### src/rtl/null_instruction_control_unit_if.sv
// Bus between instruction fetch and the null-instruction control unit.
// The master drives the instruction and switch bank; the slave returns the
// registered control word together with its decoded fields.
interface null_instruction_control_unit_if;
   logic [11:0] instruction;
   logic [15:0] switches;
   logic [54:0] control_word;
   logic        program_counter_increment;
   logic [3:0]  alu_op;
   logic [15:0] alu_a_altern;
   logic [15:0] alu_b_altern;
   logic [3:0]  alu_a_select;
   logic [3:0]  alu_b_select;
   logic        alu_a_source;
   logic        alu_b_source;
   logic [3:0]  alu_out_select;
   logic [1:0]  alu_load_src;
   logic        alu_store_to_mem;
   logic        alu_store_to_stk;

   modport master (
      output instruction,
      output switches,
      input  control_word,
      input  program_counter_increment,
      input  alu_op,
      input  alu_a_altern,
      input  alu_b_altern,
      input  alu_a_select,
      input  alu_b_select,
      input  alu_a_source,
      input  alu_b_source,
      input  alu_out_select,
      input  alu_load_src,
      input  alu_store_to_mem,
      input  alu_store_to_stk
   );

   modport slave (
      input  instruction,
      input  switches,
      output control_word,
      output program_counter_increment,
      output alu_op,
      output alu_a_altern,
      output alu_b_altern,
      output alu_a_select,
      output alu_b_select,
      output alu_a_source,
      output alu_b_source,
      output alu_out_select,
      output alu_load_src,
      output alu_store_to_mem,
      output alu_store_to_stk
   );
endinterface

### src/rtl/null_instruction_control_unit.sv
// Null-instruction control unit: decodes special, switch-load, memory and
// stack instructions into the 55-bit ALU control word, registers it, and
// slices the registered word back into named fields.
// Optional feature macro: NULL_INSTR_SWITCH_LOAD_EN enables LDSW decoding;
// without it LDSW is a NOOP and the switch bank is ignored.
module null_instruction_control_unit (
   input logic                           clk,
   input logic                           reset,
   null_instruction_control_unit_if.slave bus
);

   // Control word layout, most significant field first.
   typedef struct packed {
      logic        pc_inc;
      logic [3:0]  alu_op;
      logic [15:0] a_altern;
      logic [15:0] b_altern;
      logic [3:0]  a_select;
      logic [3:0]  b_select;
      logic        a_source;
      logic        b_source;
      logic [3:0]  out_select;
      logic [1:0]  load_src;
      logic        store_mem;
      logic        store_stk;
   } ctrl_fields_t;

   typedef enum logic [3:0] {
      OpUjmp = 4'b0000,
      OpLdsw = 4'b0001,
      OpDvga = 4'b0010,
      OpSwcl = 4'b0011,
      OpRmem = 4'b1000,
      OpRmof = 4'b1001,
      OpRstk = 4'b1010,
      OpRsof = 4'b1011,
      OpWmem = 4'b1100,
      OpWmof = 4'b1101,
      OpWstk = 4'b1110,
      OpWsof = 4'b1111
   } opcode_e;

   localparam logic [3:0]  AluLeft  = 4'h0;
   localparam logic [3:0]  AluIadd  = 4'h1;

   localparam logic [1:0]  LoadNone = 2'b00;
   localparam logic [1:0]  LoadAlu  = 2'b01;
   localparam logic [1:0]  LoadMem  = 2'b10;
   localparam logic [1:0]  LoadStk  = 2'b11;

   localparam logic [54:0] NoopWord = {1'b1, 54'd0};

   // Encoder: fields to word in the documented bit order.
   function automatic logic [54:0] encode(input ctrl_fields_t f);
      return {f.pc_inc, f.alu_op, f.a_altern, f.b_altern, f.a_select, f.b_select,
              f.a_source, f.b_source, f.out_select, f.load_src, f.store_mem,
              f.store_stk};
   endfunction

   logic [3:0]   opcode;
   logic [3:0]   fld_x;
   logic [3:0]   fld_y;
   logic         is_offset;
   ctrl_fields_t dec;
   logic [54:0]  control_word_d;
   logic [54:0]  control_word_q;

   assign opcode    = bus.instruction[11:8];
   assign fld_x     = bus.instruction[7:4];
   assign fld_y     = bus.instruction[3:0];
   // Offset variants of every memory/stack access have the opcode LSB set.
   assign is_offset = opcode[0];

`ifndef NULL_INSTR_SWITCH_LOAD_EN
   // Switch bank has no consumer when switch-load is compiled out.
   logic unused_switches;
   assign unused_switches = ^bus.switches;
`endif

   // Instruction decoder: NOOP base word, overridden per opcode.
   always_comb begin
      dec        = '0;
      dec.pc_inc = 1'b1;
      unique case (opcode)
         OpLdsw: begin
`ifdef NULL_INSTR_SWITCH_LOAD_EN
            dec.alu_op     = fld_x;
            dec.a_altern   = bus.switches;
            dec.a_source   = 1'b1;
            dec.b_select   = fld_y;
            dec.b_source   = 1'b0;
            dec.out_select = fld_y;
            dec.load_src   = LoadAlu;
`endif
         end
         OpRmem, OpRmof, OpRstk, OpRsof: begin
            // Address in X, destination register in Y.
            dec.a_select   = fld_x;
            dec.out_select = fld_y;
            dec.alu_op     = is_offset ? AluIadd : AluLeft;
            dec.b_select   = is_offset ? fld_y : 4'h0;
            dec.load_src   = (opcode == OpRstk || opcode == OpRsof) ? LoadStk : LoadMem;
         end
         OpWmem, OpWmof, OpWstk, OpWsof: begin
            // Address in X, source register in Y.
            dec.a_select   = fld_y;
            dec.out_select = fld_x;
            dec.load_src   = LoadNone;
            dec.alu_op     = is_offset ? AluIadd : AluLeft;
            dec.b_select   = is_offset ? fld_x : 4'h0;
            dec.store_stk  = (opcode == OpWstk || opcode == OpWsof);
            dec.store_mem  = (opcode == OpWmem || opcode == OpWmof);
         end
         // UJMP, DVGA, SWCL and the reserved opcodes keep the NOOP word.
         default: ;
      endcase
   end

   assign control_word_d = encode(dec);

   // Control word register: loads every cycle, NOOP on reset.
   always_ff @(posedge clk) begin
      if (reset) begin
         control_word_q <= NoopWord;
      end else begin
         control_word_q <= control_word_d;
      end
   end

   // Decoder: outputs are pure slices of the registered word.
   assign bus.control_word              = control_word_q;
   assign bus.program_counter_increment = control_word_q[54];
   assign bus.alu_op                    = control_word_q[53:50];
   assign bus.alu_a_altern              = control_word_q[49:34];
   assign bus.alu_b_altern              = control_word_q[33:18];
   assign bus.alu_a_select              = control_word_q[17:14];
   assign bus.alu_b_select              = control_word_q[13:10];
   assign bus.alu_a_source              = control_word_q[9];
   assign bus.alu_b_source              = control_word_q[8];
   assign bus.alu_out_select            = control_word_q[7:4];
   assign bus.alu_load_src              = control_word_q[3:2];
   assign bus.alu_store_to_mem          = control_word_q[1];
   assign bus.alu_store_to_stk          = control_word_q[0];

endmodule

### src/flat_wrapper.sv
// flat-port wrapper written by rule: the top's interface ports become plain ports
module null_instruction_control_unit_flat 
  (clk, reset, bus_instruction, bus_switches, bus_control_word, bus_program_counter_increment, bus_alu_op, bus_alu_a_altern, bus_alu_b_altern, bus_alu_a_select, bus_alu_b_select, bus_alu_a_source, bus_alu_b_source, bus_alu_out_select, bus_alu_load_src, bus_alu_store_to_mem, bus_alu_store_to_stk);
  null_instruction_control_unit_if bus_i ();
  input logic clk;
  input logic reset;
  input wire logic [$bits(bus_i.instruction)-1:0] bus_instruction;
  input wire logic [$bits(bus_i.switches)-1:0] bus_switches;
  output wire logic [$bits(bus_i.control_word)-1:0] bus_control_word;
  output wire logic [$bits(bus_i.program_counter_increment)-1:0] bus_program_counter_increment;
  output wire logic [$bits(bus_i.alu_op)-1:0] bus_alu_op;
  output wire logic [$bits(bus_i.alu_a_altern)-1:0] bus_alu_a_altern;
  output wire logic [$bits(bus_i.alu_b_altern)-1:0] bus_alu_b_altern;
  output wire logic [$bits(bus_i.alu_a_select)-1:0] bus_alu_a_select;
  output wire logic [$bits(bus_i.alu_b_select)-1:0] bus_alu_b_select;
  output wire logic [$bits(bus_i.alu_a_source)-1:0] bus_alu_a_source;
  output wire logic [$bits(bus_i.alu_b_source)-1:0] bus_alu_b_source;
  output wire logic [$bits(bus_i.alu_out_select)-1:0] bus_alu_out_select;
  output wire logic [$bits(bus_i.alu_load_src)-1:0] bus_alu_load_src;
  output wire logic [$bits(bus_i.alu_store_to_mem)-1:0] bus_alu_store_to_mem;
  output wire logic [$bits(bus_i.alu_store_to_stk)-1:0] bus_alu_store_to_stk;
  assign bus_i.instruction = bus_instruction;
  assign bus_i.switches = bus_switches;
  assign bus_control_word = bus_i.control_word;
  assign bus_program_counter_increment = bus_i.program_counter_increment;
  assign bus_alu_op = bus_i.alu_op;
  assign bus_alu_a_altern = bus_i.alu_a_altern;
  assign bus_alu_b_altern = bus_i.alu_b_altern;
  assign bus_alu_a_select = bus_i.alu_a_select;
  assign bus_alu_b_select = bus_i.alu_b_select;
  assign bus_alu_a_source = bus_i.alu_a_source;
  assign bus_alu_b_source = bus_i.alu_b_source;
  assign bus_alu_out_select = bus_i.alu_out_select;
  assign bus_alu_load_src = bus_i.alu_load_src;
  assign bus_alu_store_to_mem = bus_i.alu_store_to_mem;
  assign bus_alu_store_to_stk = bus_i.alu_store_to_stk;
  null_instruction_control_unit u_core (.clk(clk), .reset(reset), .bus(bus_i));
endmodule
### config.mk
export PLATFORM = asap7
export DESIGN_NAME = null_instruction_control_unit_flat
export DESIGN_NICKNAME = d
export VERILOG_FILES = /design/src/rtl/null_instruction_control_unit_if.sv /design/src/rtl/null_instruction_control_unit.sv /design/src/flat_wrapper.sv
export SDC_FILE = /design/constraint.sdc
export NUM_CORES = 1
export LEC_CHECK = 0
export BUFFER_PORTS_ARGS = -buffer_cell BUFx2_ASAP7_75t_R
export CAP_MARGIN = 40
export CELL_PAD_IN_SITES_DETAIL_PLACEMENT = 1
export CELL_PAD_IN_SITES_GLOBAL_PLACEMENT = 1
export CORE_UTILIZATION = 23
export CORNER = TC
export DETAILED_ROUTE_END_ITERATION = 12
export GPL_TIMING_DRIVEN = 0
export PLACE_DENSITY = 0.93
export SKIP_LAST_GASP = 1
export SLEW_MARGIN = 10
export SYNTH_ARGS = -nofsm -noshare
export SYNTH_HDL_FRONTEND = slang
export SYNTH_SLANG_ARGS = --single-unit
### constraint.sdc
# times in ps, capacitances in fF
create_clock -name clk -period 150 [get_ports clk]
set_input_delay 37.5 -clock clk [delete_from_list [all_inputs] [get_ports clk]]
set_output_delay 37.5 -clock clk [all_outputs]
set_load 1 [all_outputs]
### asap7_excerpts/config.mk
# From asap7/config.mk (excerpt)
# A value set with ?= is a default, which the design's own settings replace.
export DONT_USE_CELLS          = *x1p*_ASAP7* *xp*_ASAP7*
export DONT_USE_CELLS          += SDF* ICG*
export PLACE_DENSITY ?= 0.60
export MIN_ROUTING_LAYER       ?= M2
export MIN_CLK_ROUTING_LAYER   ?= M4
export MAX_ROUTING_LAYER       ?= M7
### asap7_excerpts/tech.lef
# From asap7/lef/asap7_tech_1x_201209.lef (excerpt)
LAYER M2
  TYPE ROUTING ;
  DIRECTION HORIZONTAL ;
  WIDTH 0.018 ;
  PITCH 0.045 0.036 ;
END M2
LAYER M3
  TYPE ROUTING ;
  DIRECTION VERTICAL ;
  PITCH 0.036 ;
  WIDTH 0.018 ;
END M3
LAYER M4
  TYPE ROUTING ;
  DIRECTION HORIZONTAL ;
  PITCH 0.048 ;
  WIDTH 0.024 ;
END M4
LAYER M5
  TYPE ROUTING ;
  DIRECTION VERTICAL ;
  PITCH 0.048 ;
  WIDTH 0.024 ;
END M5
LAYER M6
  TYPE ROUTING ;
  DIRECTION HORIZONTAL ;
  PITCH 0.064 ;
  WIDTH 0.032 ;
END M6
LAYER M7
  TYPE ROUTING ;
  DIRECTION VERTICAL ;
  PITCH 0.064 ;
  WIDTH 0.032 ;
  TYPE ROUTING ;
  DIRECTION VERTICAL ;
END M7
# From asap7/lef/asap7sc7p5t_28_R_1x_220121a.lef (excerpt)
SITE asap7sc7p5t
  CLASS CORE ;
  SIZE 0.054 BY 0.270 ;
END asap7sc7p5t
### asap7_excerpts/setRC.tcl
# From asap7/setRC.tcl (excerpt)
# kohm/um and fF/um, for estimates until the routed wires are extracted.
set_layer_rc -layer M2 -resistance 4.62311E-02 -capacitance 1.84542E-01
set_layer_rc -layer M3 -resistance 3.63251E-02 -capacitance 1.53955E-01
set_layer_rc -layer M4 -resistance 2.03083E-02 -capacitance 1.89434E-01
set_layer_rc -layer M5 -resistance 1.93005E-02 -capacitance 1.71593E-01
set_layer_rc -layer M6 -resistance 1.18619E-02 -capacitance 1.76146E-01
set_layer_rc -layer M7 -resistance 1.25311E-02 -capacitance 1.47030E-01
set_wire_rc -signal -resistance 3.23151E-02 -capacitance 1.73323E-01
set_wire_rc -clock -resistance 5.13971E-02 -capacitance 1.44549E-01
### asap7_excerpts/cells.lib
/* Excerpt of the cell library that the flow read, with its values unchanged. Cells: for some kinds
   of gate, the type with the most instances after synthesis of run 1. Some cells of the worst setup
   path after layout of run 1 are included. Some of that path's arcs have their delay table, in
   full. All files have the units and conditions of the first. Everything else is left out. */
/* asap7/lib/NLDM/asap7sc7p5t_INVBUF_RVT_TT_nldm_220122.lib.gz */
library (asap7sc7p5t_INVBUF_RVT_TT_nldm_211120) {
  delay_model : table_lookup;
  capacitive_load_unit (1,ff);
  leakage_power_unit : "1pW";
  time_unit : "1ps";
  voltage_unit : "1V";
  input_threshold_pct_fall : 50;
  input_threshold_pct_rise : 50;
  nom_temperature : 25;
  nom_voltage : 0.7;
  output_threshold_pct_fall : 50;
  output_threshold_pct_rise : 50;
  slew_lower_threshold_pct_fall : 10;
  slew_lower_threshold_pct_rise : 10;
  slew_upper_threshold_pct_fall : 90;
  slew_upper_threshold_pct_rise : 90;
  operating_conditions (PVT_0P7V_25C) {
    process : 1;
    temperature : 25;
    voltage : 0.7;
  }
  lu_table_template (delay_template_7x7_x1) {
    variable_1 : input_net_transition;
    variable_2 : total_output_net_capacitance;
  }
  cell (BUFx2_ASAP7_75t_R) {
    area : 0.0729;
    leakage_power () {
      value : 136.426;
    }
    pin (Y) {
      direction : output;
      function : "A";
    }
    pin (A) {
      direction : input;
      capacitance : 0.534279;
      rise_capacitance : 0.534279;
      fall_capacitance : 0.53423;
    }
  }
  cell (BUFx6f_ASAP7_75t_R) {
    area : 0.1458;
    pin (Y) {
      direction : output;
      function : "A";
      timing () {
        related_pin : "A";
        timing_sense : positive_unate;
        timing_type : combinational;
        cell_fall (delay_template_7x7_x1) {
          index_1 ("5, 10, 20, 40, 80, 160, 320");
          index_2 ("2.88, 5.76, 11.52, 23.04, 46.08, 92.16, 184.32");
          values ( \
            "15.8558, 18.1043, 21.8641, 28.5753, 41.4033, 66.7055, 117.228", \
            "17.6858, 19.9362, 23.7036, 30.4251, 43.2495, 68.5685, 119.083", \
            "21.2604, 23.4789, 27.2467, 33.9522, 46.7578, 72.028, 122.543", \
            "27.2737, 29.6023, 33.501, 40.2615, 53.0502, 78.4474, 128.971", \
            "35.5785, 38.1133, 42.1747, 49.1103, 61.9839, 87.2891, 137.748", \
            "46.8189, 49.6562, 54.0969, 61.3466, 74.2953, 99.6163, 150.213", \
            "62.2754, 65.5446, 70.569, 78.3292, 91.6669, 116.761, 167" \
          );
        }
      }
    }
    pin (A) {
      direction : input;
      capacitance : 1.20287;
      rise_capacitance : 1.20169;
      fall_capacitance : 1.20287;
    }
  }
  cell (INVx1_ASAP7_75t_R) {
    area : 0.04374;
    leakage_power () {
      value : 51.1588;
    }
    pin (Y) {
      direction : output;
      function : "!A";
      timing () {
        related_pin : "A";
        timing_sense : negative_unate;
        timing_type : combinational;
        cell_fall (delay_template_7x7_x1) {
          index_1 ("5, 10, 20, 40, 80, 160, 320");
          index_2 ("0.72, 1.44, 2.88, 5.76, 11.52, 23.04, 46.08");
          values ( \
            "6.00518, 8.39622, 13.0781, 22.4237, 41.1426, 78.379, 153.031", \
            "7.71302, 10.1596, 14.8368, 24.1492, 42.761, 80.0613, 154.617", \
            "10.1061, 13.3743, 18.4017, 27.697, 46.399, 83.5346, 158.105", \
            "13.269, 17.8226, 24.5832, 35.049, 53.655, 90.7296, 165.181", \
            "17.3575, 23.7179, 33.1966, 47.1425, 68.0362, 105.158, 179.514", \
            "22.5185, 31.2389, 44.3655, 63.7283, 92.1292, 134.491, 208.906", \
            "28.6074, 40.4989, 58.5851, 85.3283, 124.678, 182.428, 267.697" \
          );
        }
      }
    }
    pin (A) {
      direction : input;
      capacitance : 0.619928;
      rise_capacitance : 0.619928;
      fall_capacitance : 0.619647;
    }
  }
}
/* asap7/lib/NLDM/asap7sc7p5t_SEQ_RVT_TT_nldm_220123.lib */
library (asap7sc7p5t_SEQ_RVT_TT_nldm_220123) {
  lu_table_template (delay_template_7x7) {
    variable_1 : input_net_transition;
    variable_2 : total_output_net_capacitance;
  }
  cell (DFFHQNx1_ASAP7_75t_R) {
    area : 0.2916;
    leakage_power () {
      value : 229.737;
    }
    pin (QN) {
      direction : output;
      function : "IQN";
      timing () {
        related_pin : "CLK";
        timing_sense : non_unate;
        timing_type : rising_edge;
        cell_rise (delay_template_7x7) {
          index_1 ("5, 10, 20, 40, 80, 160, 320");
          index_2 ("0.72, 1.44, 2.88, 5.76, 11.52, 23.04, 46.08");
          values ( \
            "46.8856, 51.7585, 59.6949, 73.0025, 96.6372, 142.289, 233.065", \
            "48.6113, 53.4897, 61.4278, 74.7336, 98.3684, 144.016, 234.801", \
            "51.8696, 56.7494, 64.6866, 77.9935, 101.628, 147.28, 238.056", \
            "57.2704, 62.1524, 70.0953, 83.3979, 107.046, 152.682, 243.462", \
            "64.7174, 69.5804, 77.5282, 90.8352, 114.478, 160.117, 250.894", \
            "74.8327, 79.7006, 87.6505, 100.964, 124.6, 170.263, 261.046", \
            "88.0252, 92.9301, 100.866, 114.184, 137.832, 183.475, 274.383" \
          );
        }
      }
    }
    pin (CLK) {
      direction : input;
      capacitance : 0.474736;
      rise_capacitance : 0.474467;
      fall_capacitance : 0.474736;
    }
    pin (D) {
      direction : input;
      capacitance : 0.558822;
      rise_capacitance : 0.558822;
      fall_capacitance : 0.555706;
    }
    ff (IQN,IQNN) {
      clocked_on : "CLK";
      next_state : "!D";
    }
  }
}
/* asap7/lib/NLDM/asap7sc7p5t_SIMPLE_RVT_TT_nldm_211120.lib.gz */
library (asap7sc7p5t_SIMPLE_RVT_TT_nldm_211120) {
  cell (AND2x2_ASAP7_75t_R) {
    area : 0.08748;
    leakage_power () {
      value : 149.786;
    }
    pin (Y) {
      direction : output;
      function : "(A * B)";
    }
    pin (A) {
      direction : input;
      capacitance : 0.483326;
      rise_capacitance : 0.483326;
      fall_capacitance : 0.470103;
    }
    pin (B) {
      direction : input;
      capacitance : 0.526322;
      rise_capacitance : 0.526025;
      fall_capacitance : 0.526322;
    }
  }
}
== Cells and area after synthesis of run 1, for the excerpt's cell types ==
{| class="wikitable"
|+ Cells by type
! cell !! count !! area of all instances (µm²)
|-
| BUFx2 || 93 || 6.780
|-
| AND2x2 || 21 || 1.837
|-
| INVx1 || 19 || 0.831
|-
| DFFHQNx1 || 17 || 4.957
|-
| BUFx6f || 2 || 0.292
|-
| other types (6) || 17 || 1.371
|-
| all cells || 169 || 16.067
|}

== Slew, load and delay along the final worst setup path of run 1 ==
With extracted wires. A load is pins plus wire; the timer also models wire resistance, so a delay can differ from the table's value at that load.

* Path type: register to output
* Launch clock arrival: 43.6 ps

{| class="wikitable"
|+ Arcs
! cell !! pins !! transitions !! input wire delay (ps) !! slew at the input (ps) !! load (fF) !! arc delay (ps) !! arrival at the output (ps)
|-
| DFFHQNx1 || CLK->QN || rise->rise || 0.0 || 28.8 || 0.72 || 54.3 || 97.9
|-
| INVx1 || A->Y || rise->fall || 0.1 || 17.6 || 1.68 || 13.3 || 111.2
|-
| BUFx3 || A->Y || fall->fall || 0.3 || 15.8 || 1.43 || 20.4 || 131.9
|-
| BUFx6f || A->Y || fall->fall || 0.2 || 8.1 || 1.23 || 15.7 || 147.7
|}

* Arrival time: 147.8 ps
* Required time: 112.5 ps
* Path slack: -35.3 ps

==> impl_metrics.json, run 1 <==
{
  "status": "finished, violations left",
  "violations": "negative setup slack",
  "wirelength_um": 412,
  "nFillCells": 531,
  "grt_max_degree": 11,
  "syn_to_final_growth_pct": 65.79,
  "rsz0062_at_grt": "yes",
  "cp.arrival_ps": 148,
  "critical_path_required_ps": 113,
  "largest_reg_flops": 17,
  "core_area_um2": 67.36,
  "dp_hpwl_um": 383.5,
  "pwr-share-clk": 0.264,
  "hold_class": "in -> reg",
  "pin_count": 140,
  "io_buffer_count": 47,
  "worstSetupPathType": "reg -> out",
  "path_max_fanout": 2,
  "place_congestion": 0.5126,
  "grt-ovfl-total": 0,
  "powerDensity_nw_per_um2": 12680,
  "swShare": 0.2537,
  "num_vias": 1328,
  "setup_viol": 34,
  "htree_levels": 1,
  "antenna_left": 0,
  "row_count": 30,
  "final_cell_mix": "BUFx2, TIELOx1, BUFx3",
  "cts_buffers": 3,
  "multi_input_area_um2": 2.974,
  "intPower_w": 0.0002520,
  "wl_per_cell_um": 1.164,
  "relSlewSlack": 0.8914,
  "yosysSeqAreaShare": 0.3085,
  "clock_sinks": 17,
  "netSwitchingPower_w": 0.00008569,
  "antenna_cells": 0,
  "firstDrtPassIters": 2,
  "cts_tree": "built",
  "synth-seq-cells": 17,
  "slew_viol_final": 0,
  "grt_pass1_vias": 1399,
  "cts_setup_buffers": 0,
  "drc": 0,
  "min_period_ps": 185.3,
  "syn_inst": 169,
  "drive_above_1_share": 0.5748,
  "tightest_slew_ps": 34.77,
  "avgSynthCellArea_um2": 0.09507,
  "grt_use_total": 0.04695,
  "hold_ws_ps": 7.341,
  "setup_tns_ps": -860.3,
  "worstHoldStart": "bus_instruction[9]",
  "combPwrFrac": 0.321,
  "start_kind": "register",
  "syn_area_um2": 16.07,
  "clk_pin_slew_worst_paths_ps": 29,
  "root_buffer": "BUFx2",
  "dieArea_um2": 107.3,
  "drtIter0Drc": 3,
  "nets": 325,
  "fin_crit_sh": 1.236,
  "crit_path_end_kind": "output port",
  "die_h_um": 10.36,
  "vias_per_cell": 3.751,
  "fp.dieW_um": 10.36,
  "ir_drop_uv": 5226,
  "final_common_cell": "BUFx2",
  "yosys_warnings": 1,
  "ys_types": 11,
  "seq_area_um2": 4.957,
  "fmax_mhz": 5396,
  "layout_setup_ws_ps": -35.33,
  "seqPwrFrac": 0.414,
  "power.leakage_nw": 31.41,
  "hold_viol": 0,
  "grt_first_pass_wirelength_um": 641,
  "max_cap_viol_count": 0,
  "crit_start": "u_core.bus.control_word[3]",
  "cts_buffer_depth": 2,
  "start_util": 0.2385
}
==> stage by stage <==
stage | power (W) | setup slack (ps) | instances | area [um^2] | util
2_1_floorplan | 0.0002193 | 17.39 | 243 | 19.30 | -
3_3_place_gp | 0.0002393 | -14.86 | 350 | 24.48 | 0.3634
3_5_place_dp | 0.0002401 | -15.93 | 350 | 24.48 | 0.3634
4_1_cts | 0.0003365 | -35.78 | 354 | 26.54 | 0.3939
5_1_grt | 0.0003507 | -43.25 | 354 | 26.64 | 0.3955
6_report | 0.0003378 | -35.33 | 354 | 26.64 | 0.3955
==> cells by family after synthesis <==
| family | after synthesis | share of synthesized area |
|---|---|---|
| other | 2 | 0.005445 |
| DFF | 17 | 0.3085 |
| and+or+nand+nor | 26 | 0.1416 |
| AOI/OAI and AO/OA | 8 | 0.04356 |
| buffers and inverters | 116 | 0.5009 |
==> cells in the mapped netlist <==
master	count	share of area
INVx2	1	0.0036
AND2x2	21	0.11
BUFx6f	2	0.018
TIEHIx1	1	0.0027
AND3x1	5	0.027
BUFx3	1	0.0054
TIELOx1	1	0.0027
AO21x1	8	0.044
DFFHQNx1	17	0.31
BUFx2	93	0.42
INVx1	19	0.052
==> routing by layer <==
layer | track usage | up-vias | wire length, um
M6 | 0 | 0 | 0
M5 | 0.02901 | 0 | 45
M4 | 0.03198 | 69 | 50
M7 | 0 | - | 0
M1 | - | 575 | -
M3 | 0.09506 | 132 | 190
M2 | 0.07494 | 552 | 126
==> worst paths after layout <==
kind	endpoint	slack [ps]	depth (start not counted)
worst min-delay path	u_core.bus.control_word[0]	7	2
worst max-delay path	bus_control_word[3]	-35	3
==> worst max-delay path, stage by stage, from the launching register on <==
cell and delay, ps:
DFFHQNx1 54, INVx1 13, BUFx3 20, BUFx6f 16
==> power by group through the flow <==
stage / registers, W / clock network (W) / logic [W]
final: 0.000140 / 0.0000893 / 0.000109
after global placement: 0.000146 / 0 / 0.0000937
after global routing: 0.000140 / 0.0000950 / 0.000116
after floorplan: 0.000145 / 0 / 0.0000739
after detailed placement: 0.000146 / 0 / 0.0000945
after CTS: 0.000140 / 0.0000913 / 0.000105
==> layout make-up <==
type,count,share of cell area
inverters,20,0.03339
tie cells,76,0.1248
clock buffers,4,0.01587
well taps,60,0.06568
multi-input cells,34,0.1117
plain buffers,96,0.2781
flip-flops and latches,17,0.1861
repair buffers,47,0.1845
==> what timing repair did <==
item	in CTS	in global routing
hold buffers	0	0
gates resized for setup	64	4
endpoints found under the setup margin	34	34
No activity file was read; power rests on OpenSTA's default activity.
==> inputs of run 2 (changes only) <==
--- a/config.mk
+++ b/config.mk
@@ -11,6 +11,7 @@
 export CELL_PAD_IN_SITES_GLOBAL_PLACEMENT = 1
 export CORE_UTILIZATION = 23
 export CORNER = TC
+export CTS_BUF_LIST = BUFx8_ASAP7_75t_R
 export DETAILED_ROUTE_END_ITERATION = 12
 export GPL_TIMING_DRIVEN = 0
 export PLACE_DENSITY = 0.93
==> impl_metrics.json, run 2 (same netlist as run 1, synthesis figures left out) <==
{
  "fin_crit_sh": 1.205,
  "htree_levels": 1,
  "ir_drop_uv": 6197,
  "wl_m3_um": 184,
  "place_congestion": 0.5126,
  "worstSetupPathType": "reg -> out",
  "slew_viol_final": 0,
  "multi_input_area_um2": 2.974,
  "tightest_slew_ps": 34.76,
  "power.leakage_nw": 31.67,
  "m4_usage": 0.03273,
  "layout_setup_ws_ps": -30.68,
  "busiest_layer": "M3",
  "cts_buffers": 3,
  "grt-ovfl-total": 0,
  "cp_cell_sequence": "INVx1, BUFx3, BUFx6f",
  "max_cap_viol_count": 0,
  "wl_per_cell_um": 1.153,
  "pin_count": 140,
  "dp.cells": 350,
  "nFillCells": 531,
  "drtIter0Drc": 3,
  "m3_usage": 0.09306,
  "critical_path_required_ps": 113,
  "use_m2": 0.07427,
  "die_h_um": 10.36,
  "antenna_left": 0,
  "firstDrtPassIters": 2,
  "final_common_cell": "BUFx2",
  "grt_use_total": 0.04630,
  "finalPower_w": 0.0003626,
  "row_count": 30,
  "seq_area_um2": 4.957,
  "clock_sinks": 17,
  "status": "finished, violations left",
  "cpLargestDelayFamily": "flip-flops",
  "io_buffer_count": 47,
  "max_stage_delay_ps": 50,
  "cp_num_buf_inv": 3,
  "core_area_um2": 67.36,
  "grt_max_degree": 11,
  "rsz0062_at_grt": "yes",
  "largest_reg_flops": 17,
  "holdBufCountCts": 0,
  "nets": 325,
  "cts_setup_buffers": 0,
  "antenna_cells": 0,
  "min_period_ps": 180.7,
  "start_util": 0.2385,
  "vias_per_cell": 3.763,
  "num_vias": 1332,
  "dieArea_um2": 107.3,
  "dp_worst_setup_slack_ps": -15.93,
  "powerDensity_nw_per_um2": 13530,
  "cts_buffer_depth": 2,
  "dp_hpwl_um": 383.5,
  "fin_cells": 354,
  "drive_above_1_share": 0.5748,
  "grt_pass1_vias": 1402,
  "relSlewSlack": 0.8914,
  "drc": 0,
  "slowest_stage": "DFFHQNx1",
  "grt_first_pass_wirelength_um": 635,
  "hold_class": "in -> reg",
  "clk_pin_slew_worst_paths_ps": 13,
  "cp.arrival_ps": 143,
  "drt-m2-wl_um": 125,
  "violations": "negative setup slack",
  "syn_to_final_growth_pct": 66.79,
  "crit_path_end_kind": "output port",
  "m4_length_um": 52,
  "path_max_fanout": 2,
  "setup_viol": 34,
  "wirelength_um": 408,
  "fp.dieW_um": 10.36,
  "cts_tree": "built",
  "root_buffer": "BUFx8",
  "start_kind": "register",
  "fmax_mhz": 5535,
  "hold_viol": 0,
  "final_cell_mix": "BUFx2, TIELOx1, BUFx3"
}
run 2: metal layers:
layer | vias up | share of wire
M7 | - | 0
M6 | 0 | 0
M5 | 0 | 0.11
M4 | 69 | 0.13
M3 | 133 | 0.45
M2 | 555 | 0.31
M1 | 575 | -
run 2: layout make-up:
cell class                 instances  share of cell area
buffer                            96              0.2764
sequential                        17              0.1850
timing repair buffer              47              0.1834
tie                               76              0.1240
multi-input combinational         34              0.1110
tap                               60             0.06529
inverter                          20             0.03319
clock buffer                       3             0.01959
clock inverter                     1            0.002176
run 2: stage by stage:
stage	setup TNS, ps	util	cell area (um^2)	hold WS [ps]
floorplan	0	-	19.30	39.35
global placement	-149.5	0.3634	24.48	59.80
detailed placement	-165.4	0.3634	24.48	59.81
CTS	-725.9	0.3955	26.64	12.08
global route	-847.6	0.3978	26.80	12.34
finish	-692.8	0.3978	26.80	12.52
run 2: final timing paths:
| path | end | slack [ps] | cells past startpoint | startpoint |
|---|---|---|---|---|
| max | bus_control_word[3] | -31 | 3 | u_core.bus.control_word[3] |
| min | u_core.bus.control_word[0] | 13 | 2 | bus_instruction[9] |
run 2: what timing repair did:
item	CTS	global route
gates resized for setup	63	5
gates cloned	0	0
setup endpoints to repair	34	34
run 2: power breakdown:
| group | total [W] | internal, W | switching, W |
|---|---|---|---|
| clock | 0.000112 | 0.0000696 | 0.0000427 |
| combinational | 0.000109 | 0.0000650 | 0.0000435 |
| sequential | 0.000142 | 0.000140 | 0.00000132 |
| total | 0.000363 | 0.000275 | 0.0000875 |
==> inputs of run 3 (changes only) <==
==> constraint.sdc (replaced) <==
# times in ps, capacitances in fF
create_clock -name clk -period 150 [get_ports clk]
set_input_delay 0 -clock clk [delete_from_list [all_inputs] [get_ports clk]]
set_output_delay 0 -clock clk [all_outputs]
set_load 1 [all_outputs]
==> impl_metrics.json, run 3 (same netlist as run 1, synthesis figures left out) <==
{
  "status": "completed",
  "power.leakage_nw": 27.03,
  "seq_area_um2": 4.957,
  "multi_input_area_um2": 2.974,
  "max_cap_viol_count": 0,
  "antenna_cells": 0,
  "final_cell_mix": "BUFx2, TIELOx1, AND2x2",
  "num_vias": 1397,
  "ir_drop_uv": 6022,
  "fmax_mhz": 6848,
  "core_area_um2": 67.36,
  "crit_path_end_kind": "output port",
  "clk_pin_slew_worst_paths_ps": 14,
  "drc": 0,
  "slew_viol_final": 0,
  "cp_cell_sequence": "INVx1, BUFx2, BUFx2",
  "setup_viol": 0,
  "grt_use_total": 0.04826,
  "seqPwrFrac": 0.396,
  "slowest_stage": "DFFHQNx1",
  "vias_per_cell": 3.786,
  "cts_tree": "built",
  "min_period_ps": 146.0,
  "largest_reg_flops": 17,
  "syn_to_final_growth_pct": 62.80,
  "endpoint": "bus_control_word[3]",
  "cp_num_buf_inv": 3,
  "grt_first_pass_wirelength_um": 662,
  "firstDrtPassIters": 2,
  "grt_pass1_vias": 1463,
  "worstSetupPathType": "reg -> out",
  "root_buffer": "BUFx8",
  "swShare": 0.2462,
  "path_common_cell": "BUFx2",
  "pwr-share-clk": 0.314,
  "crit_start": "u_core.bus.control_word[3]",
  "holdPathStages": 3,
  "wirelength_um": 426,
  "drtIter0Drc": 12,
  "drive_above_1_share": 0.5955,
  "relSlewSlack": 0.8899,
  "combPwrFrac": 0.290,
  "cp.arrival_ps": 146,
  "clock_sinks": 17,
  "tightest_slew_ps": 35.22,
  "start_util": 0.2385,
  "critical_path_required_ps": 150,
  "path_max_fanout": 2,
  "rsz0062_at_grt": "no",
  "wl_per_cell_um": 1.154,
  "nets": 340,
  "die_h_um": 10.36,
  "max_stage_delay_ps": 50,
  "hold_viol": 0,
  "fin_crit_sh": 0.9735,
  "nFillCells": 548,
  "setup_tns_ps": 0,
  "fin_util": 0.3883,
  "htree_levels": 1,
  "pin_count": 140,
  "grt-ovfl-total": 0,
  "final_common_cell": "BUFx2",
  "row_count": 30,
  "cts_buffers": 3,
  "cpLargestDelayFamily": "buffers and inverters",
  "intPower_w": 0.0002699,
  "dieArea_um2": 107.3,
  "cts_buffer_depth": 2,
  "cts_setup_buffers": 0,
  "place_congestion": 0.5126,
  "hold_class": "in -> reg",
  "grt_max_degree": 11,
  "crit_cells": 3,
  "dp_hpwl_um": 383.5,
  "start_kind": "register",
  "powerDensity_nw_per_um2": 13690,
  "antenna_left": 0,
  "netSwitchingPower_w": 0.00008815,
  "io_buffer_count": 47,
  "fp.dieW_um": 10.36
}
## run 3: how the worst min path moves through the flow
stage / start / to / slack (ps)
2_1_floorplan: bus_instruction[9] / u_core.bus.control_word[0] / 2
3_3_place_gp: bus_instruction[9] / u_core.bus.control_word[2] / 22
3_5_place_dp: bus_instruction[9] / u_core.bus.control_word[0] / 22
4_1_cts: bus_instruction[2] / u_core.bus.control_word[6] / 1
5_1_grt: bus_instruction[2] / u_core.bus.control_word[6] / 2
6_report: bus_instruction[2] / u_core.bus.control_word[6] / 0.4
## run 3: worst min-delay path, delay by kind of cell
| family | cells | cell delay, ps |
|---|---|---|
| AOI/OAI and AO/OA | 1 | 22 |
| buffers and inverters | 1 | 16 |
| and+or+nand+nor | 1 | 19 |
## run 3: final cells by class
type / instances / share of cell area
Tap cell: 60 / 0.06689
Sequential cell: 17 / 0.1895
Clock inverter: 1 / 0.002230
Tie cell: 76 / 0.1271
Inverter: 20 / 0.03400
Timing Repair Buffer: 63 / 0.1756
Buffer: 95 / 0.2709
Clock buffer: 3 / 0.02007
Multi-Input combinational cell: 34 / 0.1137
## run 3: power groups by stage
stage	clock [W]	combinational, W	sequential (W)
2_1_floorplan	0	0.0000739	0.000145
3_3_place_gp	0	0.0000937	0.000146
3_5_place_dp	0	0.0000945	0.000146
4_1_cts	0.000115	0.000101	0.000142
5_1_grt	0.000118	0.000111	0.000142
6_report	0.000113	0.000104	0.000142
## run 3: per-layer routing
layer,up-vias,global-route usage,wire length [um]
M1,605,-,-
M2,592,0.07695,130
M3,133,0.1048,207
M4,67,0.03049,48
M5,0,0.02282,39
M6,0,0,0
M7,-,0,0
## run 3: what timing repair did
item | 4_1_cts | 5_1_grt
setup endpoints to repair | 0 | 1
hold endpoints to repair | 12 | 0
hold buffers | 16 | 0
gates resized for setup | 0 | 0
## run 3: per-stage QoR
step / std cells / hold slack (ps) / total power (W) / instance area, um^2 / worst slack, ps
2_1_floorplan: 243 / 1.852 / 0.0002193 / 19.30 / 54.89
3_3_place_gp: 350 / 22.30 / 0.0002393 / 24.48 / 22.64
3_5_place_dp: 350 / 22.31 / 0.0002401 / 24.48 / 21.57
4_1_cts: 370 / 1.226 / 0.0003576 / 26.23 / 4.905
5_1_grt: 369 / 1.720 / 0.0003705 / 26.16 / 0.4425
6_report: 369 / 0.3966 / 0.0003581 / 26.16 / 3.969
